`src/rtl/board_disp_pkg.sv`:
```
// Shared types and helpers for the serial display driver.
package board_disp_pkg;

    typedef enum logic [1:0] {
        ST_IDLE  = 2'd0,
        ST_LOAD  = 2'd1,
        ST_SHIFT = 2'd2,
        ST_DONE  = 2'd3
    } disp_state_e;

    // Bits needed to hold values 0..v-1 (at least one bit).
    function automatic int unsigned clog2w(input int unsigned v);
        int unsigned r;
        r = 32'd1;
        while ((64'd1 << r) < 64'(v)) begin
            r = r + 32'd1;
        end
        return r;
    endfunction

    // Hex nibble to active-high gfedcba segment pattern.
    function automatic logic [6:0] seg_enc(input logic [3:0] nib);
        logic [6:0] s;
        case (nib)
            4'h0: s = 7'h3F;
            4'h1: s = 7'h06;
            4'h2: s = 7'h5B;
            4'h3: s = 7'h4F;
            4'h4: s = 7'h66;
            4'h5: s = 7'h6D;
            4'h6: s = 7'h7D;
            4'h7: s = 7'h07;
            4'h8: s = 7'h7F;
            4'h9: s = 7'h6F;
            4'hA: s = 7'h77;
            4'hB: s = 7'h7C;
            4'hC: s = 7'h39;
            4'hD: s = 7'h5E;
            4'hE: s = 7'h79;
            4'hF: s = 7'h71;
            default: s = 7'h00;
        endcase
        return s;
    endfunction

endpackage

```
`src/rtl/board_disp_serial_if.sv`:
```
// Register-side inputs and board-pin outputs of the display driver.
// The one-cycle refresh request is named force_req because "force" is reserved.
interface board_disp_serial_if #(
    parameter int DIGITS   = 8,
    parameter int LED_BITS = 16
);
    logic [DIGITS-1:0]   en;
    logic                mode;
    logic [4*DIGITS-1:0] data_text;
    logic [8*DIGITS-1:0] data_graphic;
    logic [DIGITS-1:0]   dot;
    logic [DIGITS-1:0]   blink;
    logic [LED_BITS-1:0] led;
    logic                force_req;
    logic                busy;
    logic                frame_done;
    logic                led_clk;
    logic                led_do;
    logic                led_en;
    logic                seg_clk;
    logic                seg_do;
    logic                seg_en;

    modport master (
        output en, mode, data_text, data_graphic, dot, blink, led, force_req,
        input  busy, frame_done, led_clk, led_do, led_en, seg_clk, seg_do, seg_en
    );

    modport slave (
        input  en, mode, data_text, data_graphic, dot, blink, led, force_req,
        output busy, frame_done, led_clk, led_do, led_en, seg_clk, seg_do, seg_en
    );
endinterface

```
`src/rtl/board_disp_serial_shift_chan.sv`:
```
// One serial output channel: snapshots a frame and shifts it out MSB-first.
// All strobes describe the NEXT cycle so that clock, data and enable are flops.
module disp_shift_chan #(
    parameter int LEN    = 16,
    parameter bit INVERT = 1'b0,
    parameter int SW     = 5
) (
    input  logic          clk,
    input  logic          rst_n,
    input  logic          load,
    input  logic [LEN-1:0] frame,
    input  logic          slot_adv,
    input  logic [SW-1:0] nxt_slot,
    input  logic          shift_nxt,
    input  logic          clk_hi_nxt,
    output logic          sclk,
    output logic          sdo,
    output logic          soe
);
    logic [LEN-1:0] sr_r;
    logic [LEN-1:0] frame_x_s;
    logic           in_len_s;
    logic           sclk_r;
    logic           sdo_r;
    logic           soe_r;

    assign frame_x_s = frame ^ {LEN{INVERT}};
    assign in_len_s  = (nxt_slot < SW'(LEN));

    // Load places the MSB on the pin at once; each later slot start shifts the next bit out.
    always_ff @(posedge clk or negedge rst_n) begin
        if (!rst_n) begin
            sr_r   <= '0;
            sdo_r  <= 1'b0;
            sclk_r <= 1'b0;
            soe_r  <= 1'b0;
        end else begin
            soe_r  <= !shift_nxt;
            sclk_r <= shift_nxt && clk_hi_nxt && in_len_s;
            if (load) begin
                sdo_r <= frame_x_s[LEN-1];
                sr_r  <= frame_x_s << 1;
            end else if (slot_adv && in_len_s) begin
                sdo_r <= sr_r[LEN-1];
                sr_r  <= sr_r << 1;
            end else begin
                sdo_r <= sdo_r;
                sr_r  <= sr_r;
            end
        end
    end

    assign sclk = sclk_r;
    assign sdo  = sdo_r;
    assign soe  = soe_r;
endmodule

```
`src/rtl/board_disp_serial.sv`:
```
// Serial LED-bar / 7-segment driver: frame builder, refresh timing and
// transfer FSM; the two channels share one slot/phase sequencer.
module board_disp_serial
    import board_disp_pkg::*;
#(
    parameter int DIGITS         = 8,
    parameter int LED_BITS       = 16,
    parameter int SCLK_DIV       = 6,
    parameter int REFRESH_CYCLES = 10_000_000,
    parameter int BLINK_TICKS    = 5,
    parameter bit SEG_INVERT     = 1'b0,
    parameter bit LED_INVERT     = 1'b0
) (
    input  logic clk,
    input  logic rst_n,
    board_disp_serial_if.slave bus
);
    localparam int SEG_BITS = 8 * DIGITS;
    localparam int NBITS    = (SEG_BITS > LED_BITS) ? SEG_BITS : LED_BITS;
    localparam int PH_W     = clog2w(SCLK_DIV);
    localparam int SLOT_W   = clog2w(NBITS + 1);
    localparam int REF_W    = clog2w(REFRESH_CYCLES);
    localparam int BL_W     = clog2w(BLINK_TICKS);
    localparam logic [PH_W-1:0]   PH_LAST   = PH_W'(SCLK_DIV - 1);
    localparam logic [PH_W-1:0]   PH_HALF   = PH_W'(SCLK_DIV / 2);
    localparam logic [SLOT_W-1:0] SLOT_LAST = SLOT_W'(NBITS - 1);
    localparam logic [REF_W-1:0]  REF_LAST  = REF_W'(REFRESH_CYCLES - 1);
    localparam logic [BL_W-1:0]   BL_LAST   = BL_W'(BLINK_TICKS - 1);

    disp_state_e         state_r, nxt_state_s;
    logic [PH_W-1:0]     ph_r, nxt_ph_s;
    logic [SLOT_W-1:0]   slot_r, nxt_slot_s;
    logic [REF_W-1:0]    refr_cnt_r;
    logic [BL_W-1:0]     blink_cnt_r;
    logic                blink_ph_r;
    logic                pend_r;
    logic                busy_r;
    logic                done_r;
    logic                tick_s, req_s, load_s, slot_adv_s, shift_nxt_s, clk_hi_nxt_s;
    logic [SEG_BITS-1:0] seg_frame_s;
    logic [7:0]          tube_s;
    logic                seg_clk_s, seg_do_s, seg_en_s, led_clk_s, led_do_s, led_en_s;

    assign tick_s       = (refr_cnt_r == REF_LAST);
    assign req_s        = tick_s || bus.force_req;
    assign load_s       = (state_r == ST_LOAD);
    assign shift_nxt_s  = (nxt_state_s == ST_SHIFT);
    assign clk_hi_nxt_s = (nxt_ph_s >= PH_HALF);
    assign slot_adv_s   = (state_r == ST_SHIFT) && (ph_r == PH_LAST) && (slot_r != SLOT_LAST);

    // Free-running refresh counter and blink phase, which advances on ticks only.
    always_ff @(posedge clk or negedge rst_n) begin
        if (!rst_n) begin
            refr_cnt_r  <= '0;
            blink_cnt_r <= '0;
            blink_ph_r  <= 1'b1;
        end else if (tick_s) begin
            refr_cnt_r <= '0;
            if (blink_cnt_r == BL_LAST) begin
                blink_cnt_r <= '0;
                blink_ph_r  <= ~blink_ph_r;
            end else begin
                blink_cnt_r <= blink_cnt_r + BL_W'(1);
                blink_ph_r  <= blink_ph_r;
            end
        end else begin
            refr_cnt_r  <= refr_cnt_r + REF_W'(1);
            blink_cnt_r <= blink_cnt_r;
            blink_ph_r  <= blink_ph_r;
        end
    end

    // A request while busy is remembered once; a new request in LOAD wins over the clear.
    always_ff @(posedge clk or negedge rst_n) begin
        if (!rst_n) begin
            pend_r <= 1'b0;
        end else if (req_s && (state_r != ST_IDLE)) begin
            pend_r <= 1'b1;
        end else if (state_r == ST_LOAD) begin
            pend_r <= 1'b0;
        end else begin
            pend_r <= pend_r;
        end
    end

    // Segment frame: text/graphic select, tube enable, then blink blanking.
    always_comb begin
        seg_frame_s = '0;
        tube_s      = 8'h00;
        for (int i = 0; i < DIGITS; i++) begin
            if (bus.mode) begin
                tube_s = bus.en[i] ? bus.data_graphic[8*i +: 8] : 8'h00;
            end else begin
                tube_s = {bus.dot[i], (bus.en[i] ? seg_enc(bus.data_text[4*i +: 4]) : 7'h00)};
            end
            seg_frame_s[8*i +: 8] = (bus.blink[i] && !blink_ph_r) ? 8'h00 : tube_s;
        end
    end

    // Transfer FSM next state plus slot/phase sequencing.
    always_comb begin
        nxt_state_s = state_r;
        nxt_ph_s    = ph_r;
        nxt_slot_s  = slot_r;
        case (state_r)
            ST_IDLE: begin
                if (req_s || pend_r) begin
                    nxt_state_s = ST_LOAD;
                end else begin
                    nxt_state_s = ST_IDLE;
                end
            end
            ST_LOAD: begin
                nxt_state_s = ST_SHIFT;
                nxt_ph_s    = '0;
                nxt_slot_s  = '0;
            end
            ST_SHIFT: begin
                if (ph_r == PH_LAST) begin
                    nxt_ph_s = '0;
                    if (slot_r == SLOT_LAST) begin
                        nxt_state_s = ST_DONE;
                    end else begin
                        nxt_slot_s = slot_r + SLOT_W'(1);
                    end
                end else begin
                    nxt_ph_s = ph_r + PH_W'(1);
                end
            end
            ST_DONE: nxt_state_s = ST_IDLE;
            default: nxt_state_s = ST_IDLE;
        endcase
    end

    // State, counters and status flags; status follows the next state so it lines up with it.
    always_ff @(posedge clk or negedge rst_n) begin
        if (!rst_n) begin
            state_r <= ST_IDLE;
            ph_r    <= '0;
            slot_r  <= '0;
            busy_r  <= 1'b0;
            done_r  <= 1'b0;
        end else begin
            state_r <= nxt_state_s;
            ph_r    <= nxt_ph_s;
            slot_r  <= nxt_slot_s;
            busy_r  <= (nxt_state_s != ST_IDLE);
            done_r  <= (nxt_state_s == ST_DONE);
        end
    end

    disp_shift_chan #(.LEN(SEG_BITS), .INVERT(SEG_INVERT), .SW(SLOT_W)) u_seg_chan (
        .clk        (clk),
        .rst_n      (rst_n),
        .load       (load_s),
        .frame      (seg_frame_s),
        .slot_adv   (slot_adv_s),
        .nxt_slot   (nxt_slot_s),
        .shift_nxt  (shift_nxt_s),
        .clk_hi_nxt (clk_hi_nxt_s),
        .sclk       (seg_clk_s),
        .sdo        (seg_do_s),
        .soe        (seg_en_s)
    );

    disp_shift_chan #(.LEN(LED_BITS), .INVERT(LED_INVERT), .SW(SLOT_W)) u_led_chan (
        .clk        (clk),
        .rst_n      (rst_n),
        .load       (load_s),
        .frame      (bus.led),
        .slot_adv   (slot_adv_s),
        .nxt_slot   (nxt_slot_s),
        .shift_nxt  (shift_nxt_s),
        .clk_hi_nxt (clk_hi_nxt_s),
        .sclk       (led_clk_s),
        .sdo        (led_do_s),
        .soe        (led_en_s)
    );

    assign bus.busy       = busy_r;
    assign bus.frame_done = done_r;
    assign bus.seg_clk    = seg_clk_s;
    assign bus.seg_do     = seg_do_s;
    assign bus.seg_en     = seg_en_s;
    assign bus.led_clk    = led_clk_s;
    assign bus.led_do     = led_do_s;
    assign bus.led_en     = led_en_s;
endmodule

```
`src/flat_wrapper.sv`:
```
// flat-port wrapper written by rule: the top's interface ports become plain ports
module board_disp_serial_flat import board_disp_pkg::*;
#(
    parameter int DIGITS         = 8,
    parameter int LED_BITS       = 16,
    parameter int SCLK_DIV       = 6,
    parameter int REFRESH_CYCLES = 10_000_000,
    parameter int BLINK_TICKS    = 5,
    parameter bit SEG_INVERT     = 1'b0,
    parameter bit LED_INVERT     = 1'b0
)
  (clk, rst_n, bus_en, bus_mode, bus_data_text, bus_data_graphic, bus_dot, bus_blink, bus_led, bus_force_req, bus_busy, bus_frame_done, bus_led_clk, bus_led_do, bus_led_en, bus_seg_clk, bus_seg_do, bus_seg_en);
  board_disp_serial_if #(.DIGITS(DIGITS), .LED_BITS(LED_BITS)) bus_i ();
  input  logic clk;
  input  logic rst_n;
  input wire logic [$bits(bus_i.en)-1:0] bus_en;
  input wire logic [$bits(bus_i.mode)-1:0] bus_mode;
  input wire logic [$bits(bus_i.data_text)-1:0] bus_data_text;
  input wire logic [$bits(bus_i.data_graphic)-1:0] bus_data_graphic;
  input wire logic [$bits(bus_i.dot)-1:0] bus_dot;
  input wire logic [$bits(bus_i.blink)-1:0] bus_blink;
  input wire logic [$bits(bus_i.led)-1:0] bus_led;
  input wire logic [$bits(bus_i.force_req)-1:0] bus_force_req;
  output wire logic [$bits(bus_i.busy)-1:0] bus_busy;
  output wire logic [$bits(bus_i.frame_done)-1:0] bus_frame_done;
  output wire logic [$bits(bus_i.led_clk)-1:0] bus_led_clk;
  output wire logic [$bits(bus_i.led_do)-1:0] bus_led_do;
  output wire logic [$bits(bus_i.led_en)-1:0] bus_led_en;
  output wire logic [$bits(bus_i.seg_clk)-1:0] bus_seg_clk;
  output wire logic [$bits(bus_i.seg_do)-1:0] bus_seg_do;
  output wire logic [$bits(bus_i.seg_en)-1:0] bus_seg_en;
  assign bus_i.en = bus_en;
  assign bus_i.mode = bus_mode;
  assign bus_i.data_text = bus_data_text;
  assign bus_i.data_graphic = bus_data_graphic;
  assign bus_i.dot = bus_dot;
  assign bus_i.blink = bus_blink;
  assign bus_i.led = bus_led;
  assign bus_i.force_req = bus_force_req;
  assign bus_busy = bus_i.busy;
  assign bus_frame_done = bus_i.frame_done;
  assign bus_led_clk = bus_i.led_clk;
  assign bus_led_do = bus_i.led_do;
  assign bus_led_en = bus_i.led_en;
  assign bus_seg_clk = bus_i.seg_clk;
  assign bus_seg_do = bus_i.seg_do;
  assign bus_seg_en = bus_i.seg_en;
  board_disp_serial #(.DIGITS(DIGITS), .LED_BITS(LED_BITS), .SCLK_DIV(SCLK_DIV), .REFRESH_CYCLES(REFRESH_CYCLES), .BLINK_TICKS(BLINK_TICKS), .SEG_INVERT(SEG_INVERT), .LED_INVERT(LED_INVERT)) u_core (.clk(clk), .rst_n(rst_n), .bus(bus_i));
endmodule
```
`config.mk`:
```
export PLATFORM = asap7
export DESIGN_NAME = board_disp_serial_flat
export DESIGN_NICKNAME = d
export VERILOG_FILES = /design/src/rtl/board_disp_pkg.sv /design/src/rtl/board_disp_serial_if.sv /design/src/rtl/board_disp_serial_shift_chan.sv /design/src/rtl/board_disp_serial.sv /design/src/flat_wrapper.sv
export SDC_FILE = /design/constraint.sdc
export NUM_CORES = 1
export LEC_CHECK = 0
export BUFFER_PORTS_ARGS = -buffer_cell BUFx2_ASAP7_75t_R
export CORE_ASPECT_RATIO = 1.2
export CORE_MARGIN = 1
export CORE_UTILIZATION = 55
export CORNER = TC
export DETAILED_ROUTE_END_ITERATION = 6
export GPL_ROUTABILITY_DRIVEN = 0
export HOLD_SLACK_MARGIN = 6.0
export PLACE_DENSITY = 0.79
export SLEW_MARGIN = 20
export SYNTH_ARGS = -nofsm -noshare
export SYNTH_HDL_FRONTEND = slang
export SYNTH_SLANG_ARGS = --single-unit
```
`constraint.sdc`:
```
# times in ps, capacitances in fF
create_clock -name clk -period 735 [get_ports clk]
set_input_delay 220.5 -clock clk [delete_from_list [all_inputs] [get_ports clk]]
set_output_delay 220.5 -clock clk [all_outputs]
set_load 5 [all_outputs]
```
# Word-level counts from Yosys, hierarchy flattened
# Memories as Yosys holds them, arrays and structs flattened.
# Index checks and enable logic that the tools add are counted.
# classes
n_bitwise,1
n_mux,53
addsub,4
reduce_logical,27
eq_ne,10
magnitude_cmp,3
# op_table
cell,count
$mux 8,24
$mux 64,2
$mux 7,10
$mux 16,2
$add 24x1->24 const B,1
$eq 24x24->1 const B,1
$mux 24,1
$logic_and 1x1->1,16
$pmux 7 s2,1
$reduce_bool 2->1,5
$eq 2x2->1 const B,4
$pmux 2 s4,1
$add 7x1->7 const B,1
$eq 7x6->1 const B,1
$lt 7x5->1 const B,1
$lt 7x7->1 const B,1
$mux 1,7
$ne 7x6->1 const B,1
$add 3x1->3 const B,2
$eq 3x3->1 const B,2
$mux 3,2
$pmux 3 s2,1
$mux 2,2
$ge 3x2->1 const B,1
other kinds (6),8
# totals
mem_count,8
wordCells,122
mem_bits_ro,896
register_bits,128
in_bits,140
output_inout_bits,8
# memory_table
memory,depth,width,read_ports,rd_ports_with_merged_regs,write_ports,line,source
(no name shown),16,7,1,0,0,board_disp_pkg.sv:24,case (nib)
(no name shown),16,7,1,0,0,board_disp_pkg.sv:24,
(no name shown),16,7,1,0,0,board_disp_pkg.sv:24,
(no name shown),16,7,1,0,0,board_disp_pkg.sv:24,
(no name shown),16,7,1,0,0,board_disp_pkg.sv:24,
(no name shown),16,7,1,0,0,board_disp_pkg.sv:24,
2 more memories,n/a,n/a,n/a,n/a,n/a,n/a,

# Logic depth before layout (Yosys ltp)
# Gate-level depths: netlist of run 1.
# logic_depth
ltp_word,8
mapped_depth,9
mapped_depth_nobuf,6

# By module
# Synthesis of run 1 repeated with hierarchy kept, for this count alone.
# unflattened
cells_unflattened,1128
hier_area_um2,146.164
# modules_own_cells
module,seq_area_each_um2,area_each_um2,instances,cells_per_inst
board_disp_serial,16.300,73.031,1,662
disp_shift_chan at u_core.u_seg_chan,25.019,57.664,1,369
disp_shift_chan at u_core.u_led_chan,6.823,15.469,1,97

# Least setup slack after synthesis of run 1
# No wires, ideal clock.
# synth_timing
path_type,in2reg
start,input bus_data_text[20]
end,register u_core.u_seg_chan.sr_r[43]
slack_ps,308.4
arrival_ps,400.8
setup_time_ps,25.8
required_time_ps,709.2
path_buffers,1
path_stages,7
path_cell_list,BUFx2 -> INVx1 -> OA211x2 -> OR3x1 -> AO21x1 -> OA211x2 -> AOI21x1
# synth_via
elab_chain_len,5
# synth_rtl
item,line,source
from (decl),flat_wrapper.sv:18,input wire logic [$bits(bus_i.data_text)-1:0] bus_data_text;
$mem_v2 16x7,n/a,
$mux 7,board_disp_serial.sv:94,"tube_s = {bus.dot[i], (bus.en[i] ? seg_enc(bus.data_text[4*i +: 4]) : 7'h00)};"
$mux 8,board_disp_serial.sv:91,if (bus.mode) begin
$mux 8,board_disp_serial.sv:96,seg_frame_s[8*i +: 8] = (bus.blink[i] && !blink_ph_r) ? 8'h00 : tube_s;
$mux 64,board_disp_serial_shift_chan.sv:40,if (load) begin
to (signal assigned),board_disp_serial_shift_chan.sv:42,sr_r <= frame_x_s << 1;
to (signal assigned),board_disp_serial_shift_chan.sv:45,sr_r <= sr_r << 1;
to (signal assigned),board_disp_serial_shift_chan.sv:48,sr_r <= sr_r;
to (decl),board_disp_serial_shift_chan.sv:20,logic [LEN-1:0] sr_r;
# No other way between the ends.
# A chain may end at the register's enable or synchronous reset.

# Final worst setup path of run 1
# layout_timing
start,register u_core.state_r[0]
end,register u_core.u_seg_chan.sr_r[42]
# layout_via
elab_chain_len,5
word_cells_on_any_way,9
cone_classes,order compare (1); eq/ne (2); mux (2); reduce/logical (4)
# layout_rtl
item,line,source
from (decl),board_disp_serial.sv:30,"disp_state_e state_r, nxt_state_s;"
from (signal assigned),board_disp_serial.sv:144,state_r <= nxt_state_s;
$eq 2x2->1 or $eq 2x1->1 (tied branches),"board_disp_serial.sv:49, board_disp_serial.sv:105, board_disp_serial.sv:46",
$pmux 7 s2 or $logic_and 1x1->1 (tied branches),"board_disp_serial.sv:105, board_disp_serial.sv:49",
$lt 7x7->1 or $logic_and 1x1->1 (tied branches),"board_disp_serial_shift_chan.sv:28, board_disp_serial.sv:49",
$logic_and 1x1->1,board_disp_serial_shift_chan.sv:43,end else if (slot_adv && in_len_s) begin
$reduce_bool 2->1 (no source line),n/a,
# Several ways; a longest one is shown, not always the timed one.

==> results by group, run 1 <==
Worst setup path
  – Slowest cell on crit path: DFFASRHQNx1
  – R2R cell count: 6
  – Crit path kind: register to register
  – Critical path depth: 6
  – CP Cell Sequence: INVx1, OR4x1, AO21x1, AND2x2, BUFx3, AOI22x1
  – Crit Reg-Reg Endpoint: u_core.u_seg_chan.sr_r[42]$_DFFE_PN0P_
  – CP required: roughly 800 ps
  – Startpoint types: register
  – Worst reg2reg startpoint: u_core.state_r[0]$_DFF_PN0_
  – CP Capture Type: register
  – Crit path max fanout: 38
  – Max stage delay on crit path: ~100 ps
  – Delay-heaviest family, CP: simple AND/OR/NAND/NOR gates
  – Worst path bufs/invs: 2
  – Worst path arrival time: 563 ps
  – R2R setup slack: 234 ps
  – Worst setup startpoint: u_core.state_r[0]$_DFF_PN0_

STA
  – Slew Viols, Final: 0
  – Clock Skew: 6.57 ps
  – Tightest Pin Transition: 236 ps
  – Final setup TNS: 0 ps
  – Worst hold margin: roughly 56 ps
  – Setup violators final: 0
  – Post-route minimum period: 501 ps
  – RSZ-0062 raised after global routing: false
  – Slew Limit Headroom: 0.262
  – Fmax: 1990 MHz
  – Crit share post-route: 0.682
  – Hold Violations, Final: 0

Pwr
  – Leakage power: around 0.11 µW
  – Max IR drop VDD: 2.67 mV
  – Power Density: 6150 nW/µm²

Global routing
  – M4 Use GR: 0.0292
  – M3 Track Usage GR: 0.204
  – Global route overflow: 0
  – Busiest layer in global routing: M2
  – GR Util M2: 0.241
  – Overall Global Routing Usage: 0.106
  – Pin count of the biggest net entering global routing: 78
  – First-pass GRT wire length: 4300 µm
  – Vias in the first global route: between 9,000 and 10,000

Clocking
  – H-tree Lvls: 4
  – TritonCTS buffer count: 17
  – Clk slew on worst S/H paths: 16 ps
  – Insertion delay to the later sink of the worst-skew pair: 86 ps
  – PostCTS Resize Cnt: 0
  – Clock buffer depth: 2
  – Root buf cell: BUFx4
  – Post-CTS Setup Bufs: 0
  – CTS tree: built
  – Cts hold-fix bufs: 0
  – Clk sink count: 126

Synthesis
  – Synthesis Warnings: 1
  – Distinct cells, synth: 33
  – Sequential area share after synthesis: 0.368
  – Syn Area/Cell: 0.131 µm²
  – Top cell type's share of synthesized area: 0.368
  – Ranking of synthesized cells by area: DFFASRHQNx1 37%, AO21x1 8.2%, OA211x2 5.5%
  – Primary FF master, synth: DFFASRHQNx1
  – Synth area leader: DFFASRHQNx1
  – Synthesized flop and latch total: 126
  – Syn Inst Count: 993
  – Post-Syn Area: around 130 µm²
  – Ys async rst share: 1.00

Route
  – Detailed Routing Iterations Pass 1: 4
  – Vias per inst: 7.56
  – Starting DRC count in detailed routing: around 330
  – Vias: 10,200
  – Post-route DRC: 0
  – Antenna Violating Nets Remaining: 0
  – Routed WL: 2630 µm
  – Drt wl/cell: 1.95 µm

Cells and area
  – Ant diodes: 0
  – Commonest non-fill, non-tap cell in the layout: BUFx2
  – Most frequent cells in the layout: 145 x BUFx2, 126 x DFFASRHQNx1, 126 x TIEHIx1, 122 x AO21x1, 88 x INVx1
  – Nets: 1,354
  – Fin util: 0.641
  – Final Non-Filler Cells: 1,351
  – Layout area overhead: 15.7%
  – Layout cell share with drive strength beyond 1: 0.324

Run
  – Max Cap Viol: 0

Hold path
  – Worst Hold End: u_core.u_seg_chan.sr_r[2]$_DFFE_PN0P_
  – Hold Crit Start: u_core.u_seg_chan.sr_r[2]$_DFFE_PN0P_
  – Hold path cells: 1
  – Min-Delay Path Class: register to register

Placed design
  – Number of port buffers: 147
  – # placed instances: approximately 1,300
  – HPWL after detailed placement: 1930 µm

Floorplanning
  – Initial Util: 0.554
  – Cell row count: 62
  – Die width: 16.0 µm
  – DIE HEIGHT: 18.8 µm
  – Core Region: 234 µm²
  – Total I/O pin count: 148
  – Die area: around 300 µm²

Outcome
  – Status: finished clean
==> registers in the layout, indices dropped and copies added (netlist names) <==
register and count:
u_core.state_r 2, u_core.refr_cnt_r 24, u_core.slot_r 7, u_core.u_led_chan.sclk 1
u_core.u_seg_chan.sdo 1, u_core.blink_ph_r 1, u_core.ph_r 3, u_core.u_seg_chan.soe 1
u_core.pend_r 1, u_core.u_seg_chan.sclk 1, u_core.u_led_chan.sr_r 15, u_core.bus.busy 1
u_core.blink_cnt_r 3, u_core.u_led_chan.sdo 1, u_core.bus.frame_done 1, u_core.u_seg_chan.sr_r 63
==> per-stage QoR <==
stage          worst slack, ps  power [µW]  area, µm²
2_1_floorplan              308         676        135
3_3_place_gp               245         712        144
3_5_place_dp               243         718        144
4_1_cts                    248         922        150
5_1_grt                    228         954        150
6_report                   234         923        150
==> cell usage after synthesis, types with 6 or more instances <==
cell type      n
AND2x2        41
AND3x1        33
AND4x1        14
AO21x1       122
AO221x1       24
AO32x1        11
AOI21x1       56
AOI22x1       21
BUFx2         77
DFFASRHQNx1  126
INVx1         88
MAJx2          9
NAND2x1       77
NOR2x1        38
OA211x2       61
OA21x2        58
OAI21x1       11
OR2x2         12
OR3x1         48
OR4x1         18
OR5x1          6
XNOR2x2       13
XOR2x2        13
==> per-layer routing <==
layer  share of wire  wire length, µm  up-vias
M1                 -                -     3852
M2              0.34              897     5590
M3              0.50             1320      645
M4             0.097              255      129
M5             0.058              152        0
M6                 0                0        0
M7                 0                0        -
==> cell type report <==
type / instances / area [µm²]
Multi-Input combinational cell: 698 / 72.2
Inverter: 88 / 3.85
Clock buffer: 18 / 3.57
Clock inverter: 14 / 1.55
Tie cell: 126 / 5.51
Timing Repair Buffer: 157 / 12.1
Fill cell: 1277 / 83.9
Tap cell: 124 / 3.62
Sequential cell: 126 / 47.8
==> cells by family (layout without fill, tap and decap cells) <==
| family | count (synthesis) | after routing | share of synthesized area |
|---|---|---|---|
| AO/OA/AOI/OAI | 373 | 373 | 0.313 |
| AND/OR/NAND/NOR | 290 | 290 | 0.201 |
| buffers and inverters | 168 | 277 | 0.0756 |
| flip-flops | 126 | 126 | 0.368 |
| XOR/XNOR | 26 | 26 | 0.0321 |
| adder cells (fa/ha/maj) | 9 | 9 | 0.00910 |
| other | 1 | 126 | 0.000337 |
==> how the worst max path moves through the flow <==
stage	end	slack [ps]
CTS	u_core.u_seg_chan.sr_r[42]$_DFFE_PN0P_	248
global route	u_core.u_seg_chan.sr_r[42]$_DFFE_PN0P_	228
detailed placement	u_core.u_seg_chan.sr_r[48]$_DFFE_PN0P_	243
floorplan	u_core.u_seg_chan.sr_r[43]$_DFFE_PN0P_	308
global placement	u_core.u_seg_chan.sr_r[56]$_DFFE_PN0P_	245
finish	u_core.u_seg_chan.sr_r[42]$_DFFE_PN0P_	234
==> worst register-to-register path, stage delays in order (launching register included) <==
cell         delay [ps]
DFFASRHQNx1         101
INVx1                71
OR4x1                64
AO21x1               33
AND2x2               87
BUFx3                93
AOI22x1              30
==> power breakdown <==
part	leakage, µW	switching, µW	internal [µW]
sequential	0.0223	58.8	284
clock	0.00696	95.2	111
combinational	0.0790	200	174
Power figures use the tool's default switching activity.
==> run 2: changes to the inputs <==
- CORE_UTILIZATION: 55 -> 53
- clock period: 735 -> 430 ps (I/O delays scaled with it)
==> run 2 against run 1 <==
Effect of this change: first-iteration DRC count fell by 13%; non-clock buffer count rose by 8; worst setup slack got worse by 180 ps; combinational power rose by 78%; count of clock-buffer cells in the layout rose by 6; wire length fell by 1.9%; clock power rose by 76%; register-to-register slack got worse by 180 ps; critical path depth did not move; cell count rose by 0.67%; critical path type unchanged; largest power group unchanged.
==> results by group, run 2 (synthesis gave the netlist of run 1 again) <==
STA
  – Clock Skew: 8.12 ps (+1.55 ps)
  – Tightest Pin Transition: 134 ps (-102 ps)
  – Final setup TNS: 0 ps (unchanged)
  – Slew Limit Headroom: 0.580 (+0.318)
  – Setup violators final: 0 (unchanged)
  – Crit share post-route: 0.884 (+0.201)
  – RSZ-0062 raised after global routing: false
  – Hold Violations, Final: 0 (unchanged)
  – Slew Viols, Final: 0 (unchanged)
  – Post-route minimum period: 380 ps (-122 ps)
  – Fmax: 2630 MHz (+32%)

Cells and area
  – Most frequent cells in the layout: 147 x BUFx2, 126 x DFFASRHQNx1, 126 x TIEHIx1, 122 x AO21x1, 88 x INVx1
  – Fin util: 0.623 (-0.0187)
  – Nets: 1,362 (+0.59%)
  – Top flop regs: u_core.u_seg_chan.sr_r (63), u_core.refr_cnt_r (24), u_core.u_led_chan.sr_r (15)
  – Layout area overhead: 16.4%
  – Largest register FFs: 63 (unchanged)
  – Ant diodes: 0 (unchanged)
  – Final Non-Filler Cells: 1,360 (+0.67%)
  – Largest reg by FF count: u_core.u_seg_chan.sr_r
  – Layout cell share with drive strength beyond 1: 0.327 (+0.00384)
  – Commonest non-fill, non-tap cell in the layout: BUFx2
  – Design area: 151 µm² (+0.56%)

Floorplanning
  – Total I/O pin count: 148 (unchanged)
  – Core Region: 242 µm² (+3.6%)
  – Cell row count: 63 (+1.6%)
  – Die area: 312 µm² (+3.3%)
  – Die width: 16.3 µm (+1.6%)
  – DIE HEIGHT: 19.1 µm (+1.7%)
  – Initial Util: 0.535 (-0.0191)

Route
  – Antenna Violating Nets Remaining: 0 (unchanged)
  – Vias: 10,000 (-1.9%)
  – Routed WL: 2580 µm (-1.9%)
  – Starting DRC count in detailed routing: 291 (-13%)
  – WL M2: 883 µm (-1.6%)
  – Drt wl/cell: 1.90 µm (-2.5%)
  – Post-route DRC: 0 (unchanged)
  – Detailed Routing Iterations Pass 1: 4 (unchanged)
  – Routed wl M3: 1320 µm (-0.15%)
  – Vias per inst: 7.37 (-2.5%)
  – Wire length on M4: 253 µm (-0.78%)

Placed design
  – # placed instances: 1,329 (+0.91%)
  – Number of port buffers: 147 (unchanged)
  – Placed inst area: 146 µm² (+1.1%)
  – HPWL after detailed placement: 1940 µm (+0.27%)

Clocking
  – Clk sink count: 126 (unchanged)
  – Clock buffer depth: 2 (unchanged)
  – Cts hold-fix bufs: 0 (unchanged)
  – PostCTS Resize Cnt: 0 (unchanged)
  – Root buf cell: BUFx4
  – H-tree Lvls: 4 (unchanged)
  – CTS tree: built
  – TritonCTS buffer count: 17 (unchanged)
  – Post-CTS Setup Bufs: 0 (unchanged)
  – Clk slew on worst S/H paths: 14 ps (about the same)
  – Insertion delay to the later sink of the worst-skew pair: 87 ps (about the same)

Global routing
  – Busiest layer in global routing: M2
  – M4 Use GR: 0.0308 (+0.00165)
  – Pin count of the biggest net entering global routing: 64 (-18%)
  – Vias in the first global route: 9,299 (+0.37%)
  – First-pass GRT wire length: 4200 µm (-2.3%)
  – GR Util M2: 0.220 (-0.0210)
  – M3 Track Usage GR: 0.208 (+0.00451)
  – Overall Global Routing Usage: 0.101 (-0.00430)
  – Global route overflow: 0 (unchanged)

Outcome
  – Status: finished clean

Pwr
  – Max IR drop VDD: 4.15 mV (+55%)
  – Leakage power: 0.110 µW (+1.6%)
  – Total power: 1600 µW (+74%)
  – Power Density: 10,600 nW/µm² (+73%)

Worst setup path
  – CP Cell Sequence: OR5x1, NOR2x1, AOI221x1, AO221x2, NAND2x1, OA21x2
  – Crit path kind: register to register
  – Worst path bufs/invs: 0 (-2)
  – Slowest cell on crit path: AO221x2
  – Delay-heaviest family, CP: compound AO/OA/AOI/OAI gates
  – Startpoint types: register
  – CP Capture Type: register
  – Crit path max fanout: 31 (-18%)
  – Worst path arrival time: 442 ps (-121 ps)
  – CP required: 492 ps (-304 ps)
  – Max stage delay on crit path: 93 ps (-9 ps)

Run
  – Max Cap Viol: 0 (unchanged)

Hold path
  – Min-Delay Path Class: input pin to async pin
run 2: cell count changes in the layout (fill, tap and decap cells not counted), sizes merged:
| cell | before | now |
|---|---|---|
| BUF | 175 | 189 |
| INV | 101 | 95 |
| CKINVDC | 1 | 0 |
run 2: path summary, 6_finish.rpt:
path	startpoint	endpoint	slack, ps	depth (start not counted)
setup / recovery	u_core.slot_r[0]$_DFFE_PN0P_	u_core.u_led_chan.sr_r[8]$_DFFE_PN0P_	50	6
setup reg to reg	u_core.slot_r[0]$_DFFE_PN0P_	u_core.u_led_chan.sr_r[8]$_DFFE_PN0P_	50	6
max in group asynchronous	rst_n	u_core.u_led_chan.sr_r[2]$_DFFE_PN0P_	276	2
min in group clk	u_core.u_seg_chan.sr_r[44]$_DFFE_PN0P_	u_core.u_seg_chan.sr_r[44]$_DFFE_PN0P_	56	1
hold / removal	rst_n	u_core.refr_cnt_r[14]$_DFF_PN0_	52	1
hold reg to reg	u_core.u_seg_chan.sr_r[44]$_DFFE_PN0P_	u_core.u_seg_chan.sr_r[44]$_DFFE_PN0P_	56	1
run 2: layout make-up:
class                   instances  area [µm²]
repair buffers                165        13.0
multi-input cells             698        72.2
fillers                      1304        91.5
tie cells                     126        5.51
clock buffers                  24        4.48
clock inverters                 7       0.612
inverters                      88        3.85
flip-flops and latches        126        47.8
well taps                     126        3.67
run 2: per-layer routing:
metal / vias up / part of all wire
M1: 3867 / -
M2: 5457 / 0.34
M3: 574 / 0.51
M4: 126 / 0.098
M5: 0 / 0.047
M6: 0 / 0
M7: - / 0
run 2: stage by stage:
| stage | setup WS (ps) | hold slack, ps |
|---|---|---|
| 6_report | 50.1 | 52.2 |
| 5_1_grt | 40.7 | 45.5 |
| 3_3_place_gp | 61.4 | 55.9 |
| 4_1_cts | 56.2 | 51.6 |
| 3_5_place_dp | 57.8 | 56.6 |
| 2_1_floorplan | 76.3 | 54.3 |
run 2: power breakdown:
part | switching (µW) | internal (µW) | total [µW]
combinational | 355 | 309 | 664
clock | 144 | 219 | 363
sequential | 89.5 | 487 | 576
total | 588 | 1010 | 1600
run 2: worst register-to-register path, stage by stage (launching register included):
cell and delay (ps):
DFFASRHQNx1 77, OR5x1 71, NOR2x1 28, AOI221x1 31, AO221x2 93, NAND2x1 35, OA21x2 25
==> run 3: changes to the inputs <==
- CORE_ASPECT_RATIO: 1.2 -> not set
- RECOVER_POWER: not set -> 100
==> run 3 against run 2 <==
Effect of this change: via count up 0.77%; non-clock buffer count up 2; utilization grew 0.46 points; worst hold slack better by 4.0 ps; cell count shrank 0.66%; count of clock-buffer cells in the layout grew 2; final area down 0.23%; register-to-register slack lost 17 ps; clock skew down 2.8 ps; critical path type unchanged; largest cell class unchanged; largest power group unchanged.
==> results by group, run 3 (synthesis gave the netlist of run 1 again) <==
Pwr
  – Total power: 1610 µW (+0.49%)
  – Max IR drop VDD: 4.83 mV (+16%)
  – Leakage power: 0.110 µW (-0.36%)
  – Power Density: 10,700 nW/µm² (+0.72%)

STA
  – Slew Viols, Final: 0 (unchanged)
  – Fmax: 2520 MHz (-4.2%)
  – Tightest Pin Transition: 250 ps (+116 ps)
  – Clock Skew: 5.30 ps (-2.83 ps)
  – RSZ-0062 raised after global routing: false
  – Final critical-path setup slack: 33.4 ps (-16.7 ps)
  – Hold Violations, Final: 0 (unchanged)
  – Crit share post-route: 0.922 (+0.0389)
  – Setup violators final: 0 (unchanged)
  – Post-route minimum period: 397 ps (+16.7 ps)
  – Final setup TNS: 0 ps (unchanged)
  – Slew Limit Headroom: 0.219 (-0.362)
  – Worst hold margin: 56.2 ps (+3.97 ps)

Clocking
  – Clk sink count: 126 (unchanged)
  – Insertion delay to the later sink of the worst-skew pair: 84 ps (-3 ps)
  – Clock buffer depth: 2 (unchanged)
  – Post-CTS Setup Bufs: 0 (unchanged)
  – CTS tree: built
  – Root buf cell: BUFx4
  – Clk slew on worst S/H paths: 14 ps (about the same)
  – Cts hold-fix bufs: 0 (unchanged)
  – PostCTS Resize Cnt: 0 (unchanged)
  – TritonCTS buffer count: 17 (unchanged)
  – H-tree Lvls: 4 (unchanged)

Route
  – Vias per inst: 7.48 (+1.4%)
  – Vias: 10,100 (+0.77%)
  – Routed WL: 2610 µm (+1.1%)
  – Drt wl/cell: 1.93 µm (+1.8%)
  – Starting DRC count in detailed routing: 304 (+4.5%)
  – Post-route DRC: 0 (unchanged)
  – Detailed Routing Iterations Pass 1: 4 (unchanged)
  – Antenna Violating Nets Remaining: 0 (unchanged)

Floorplanning
  – Die area: 311 µm² (about the same)
  – DIE HEIGHT: 17.6 µm (-7.8%)
  – Core Region: 240 µm² (-0.96%)
  – Die width: 17.6 µm (+8.4%)
  – Initial Util: 0.540 (+0.00517)
  – Total I/O pin count: 148 (unchanged)
  – Cell row count: 57 (-9.5%)

Worst setup path
  – CP required: 494 ps (+2 ps)
  – Slowest cell on crit path: DFFASRHQNx1
  – R2R cell count: 7 (+1)
  – Max stage delay on crit path: 77 ps (-16 ps)
  – Crit path max fanout: 19 (-39%)
  – Crit path kind: register to register
  – Worst path arrival time: 461 ps (+18 ps)
  – Crit Reg-Reg Endpoint: u_core.u_seg_chan.sr_r[63]$_DFFE_PN0P_
  – CP Cell Sequence: OR5x1, OR3x1, AO21x1, AND2x2, BUFx2, NAND2x1, OA21x2
  – R2R setup slack: 33 ps (-17 ps)
  – Startpoint types: register
  – Worst reg2reg startpoint: u_core.slot_r[0]$_DFFE_PN0P_
  – CP Capture Type: register

Global routing
  – Global route overflow: 0 (unchanged)
  – Vias in the first global route: 9,232 (-0.72%)
  – Overall Global Routing Usage: 0.104 (+0.00238)
  – First-pass GRT wire length: 4280 µm (+1.9%)
  – Pin count of the biggest net entering global routing: 63 (-1.6%)

Cells and area
  – Nets: 1,364 (+0.15%)
  – Top flop regs: u_core.u_seg_chan.sr_r (63), u_core.refr_cnt_r (24), u_core.u_led_chan.sr_r (15)
  – Largest reg by FF count: u_core.u_seg_chan.sr_r
  – Most frequent cells in the layout: 158 x BUFx2, 126 x DFFASRHQNx1, 126 x TIEHIx1, 122 x AO21x1, 88 x INVx1
  – Fin util: 0.627 (+0.00455)
  – Largest register FFs: 63 (unchanged)
  – Ant diodes: 0 (unchanged)
  – Commonest non-fill, non-tap cell in the layout: BUFx2
  – Layout cell share with drive strength beyond 1: 0.329 (+0.00163)
  – Layout area overhead: 16.1%

Hold path
  – Min-Delay Path Class: register to register
  – Hold path cells: 1
  – Hold Crit Start: u_core.u_seg_chan.sr_r[2]$_DFFE_PN0P_
  – Worst Hold End: u_core.u_seg_chan.sr_r[2]$_DFFE_PN0P_

Placed design
  – Number of port buffers: 147 (unchanged)
  – HPWL after detailed placement: 1940 µm (about the same)
  – Dpl ws: 57.3 ps (-0.469 ps)

Outcome
  – Status: finished clean

Run
  – Max Cap Viol: 0 (unchanged)
-- run 3: cell count changes in the layout (fill, tap and decap cells not counted) --
cell    before  now
BUFx3       11    5
INVx3        2    1
BUFx10      21   20
BUFx2      147  158
-- run 3: power breakdown --
group	total [µW]	switching, µW	internal (µW)	leakage, µW
sequential	577	89.9	487	0.0223
combinational	659	356	303	0.0797
clock	374	145	230	0.00758
-- run 3: layer usage --
layer  routed length [µm]  GRT usage  vias up  share of wire
M1                      -          -     3872              -
M2                    967      0.254     5495           0.37
M3                   1250      0.198      643           0.48
M4                    295     0.0301       91           0.11
M5                     94     0.0296        0          0.036
M6                      0          0        0              0
M7                      0          0        -              0
-- run 3: stage by stage --
stage / cells / cell area (µm²)
3_3_place_gp: 1319 / 146
6_report: 1351 / 151
3_5_place_dp: 1319 / 146
2_1_floorplan: 1118 / 135
5_1_grt: 1351 / 151
4_1_cts: 1351 / 151
-- run 3: how the worst max path moves through the flow --
stage / from / end / slack (ps)
CTS: u_core.slot_r[0]$_DFFE_PN0P_ / u_core.u_led_chan.sr_r[10]$_DFFE_PN0P_ / 57
global placement: u_core.slot_r[0]$_DFFE_PN0P_ / u_core.u_seg_chan.sr_r[50]$_DFFE_PN0P_ / 63
finish: u_core.slot_r[0]$_DFFE_PN0P_ / u_core.u_seg_chan.sr_r[63]$_DFFE_PN0P_ / 33
detailed placement: u_core.slot_r[0]$_DFFE_PN0P_ / u_core.u_seg_chan.sr_r[50]$_DFFE_PN0P_ / 57
floorplan: u_core.refr_cnt_r[0]$_DFF_PN0_ / u_core.refr_cnt_r[23]$_DFF_PN0_ / 76
global route: u_core.slot_r[0]$_DFFE_PN0P_ / u_core.u_seg_chan.sr_r[63]$_DFFE_PN0P_ / 23
-- run 3: cell type report --
cell class / count / area (µm²)
Multi-Input combinational cell: 698 / 72.2
Tap cell: 114 / 3.32
Inverter: 88 / 3.85
Clock inverter: 6 / 0.539
Sequential cell: 126 / 47.8
Clock buffer: 26 / 4.75
Fill cell: 1304 / 89.5
Timing Repair Buffer: 167 / 12.8
Tie cell: 126 / 5.51
-- run 3: critical path: cells and delay by family, from the launching register on --
family,cells,cell delay [ps]
AND/OR/NAND/NOR,4,182
buffers and inverters,1,60
AO/OA/AOI/OAI,2,51
flip-flops,1,77
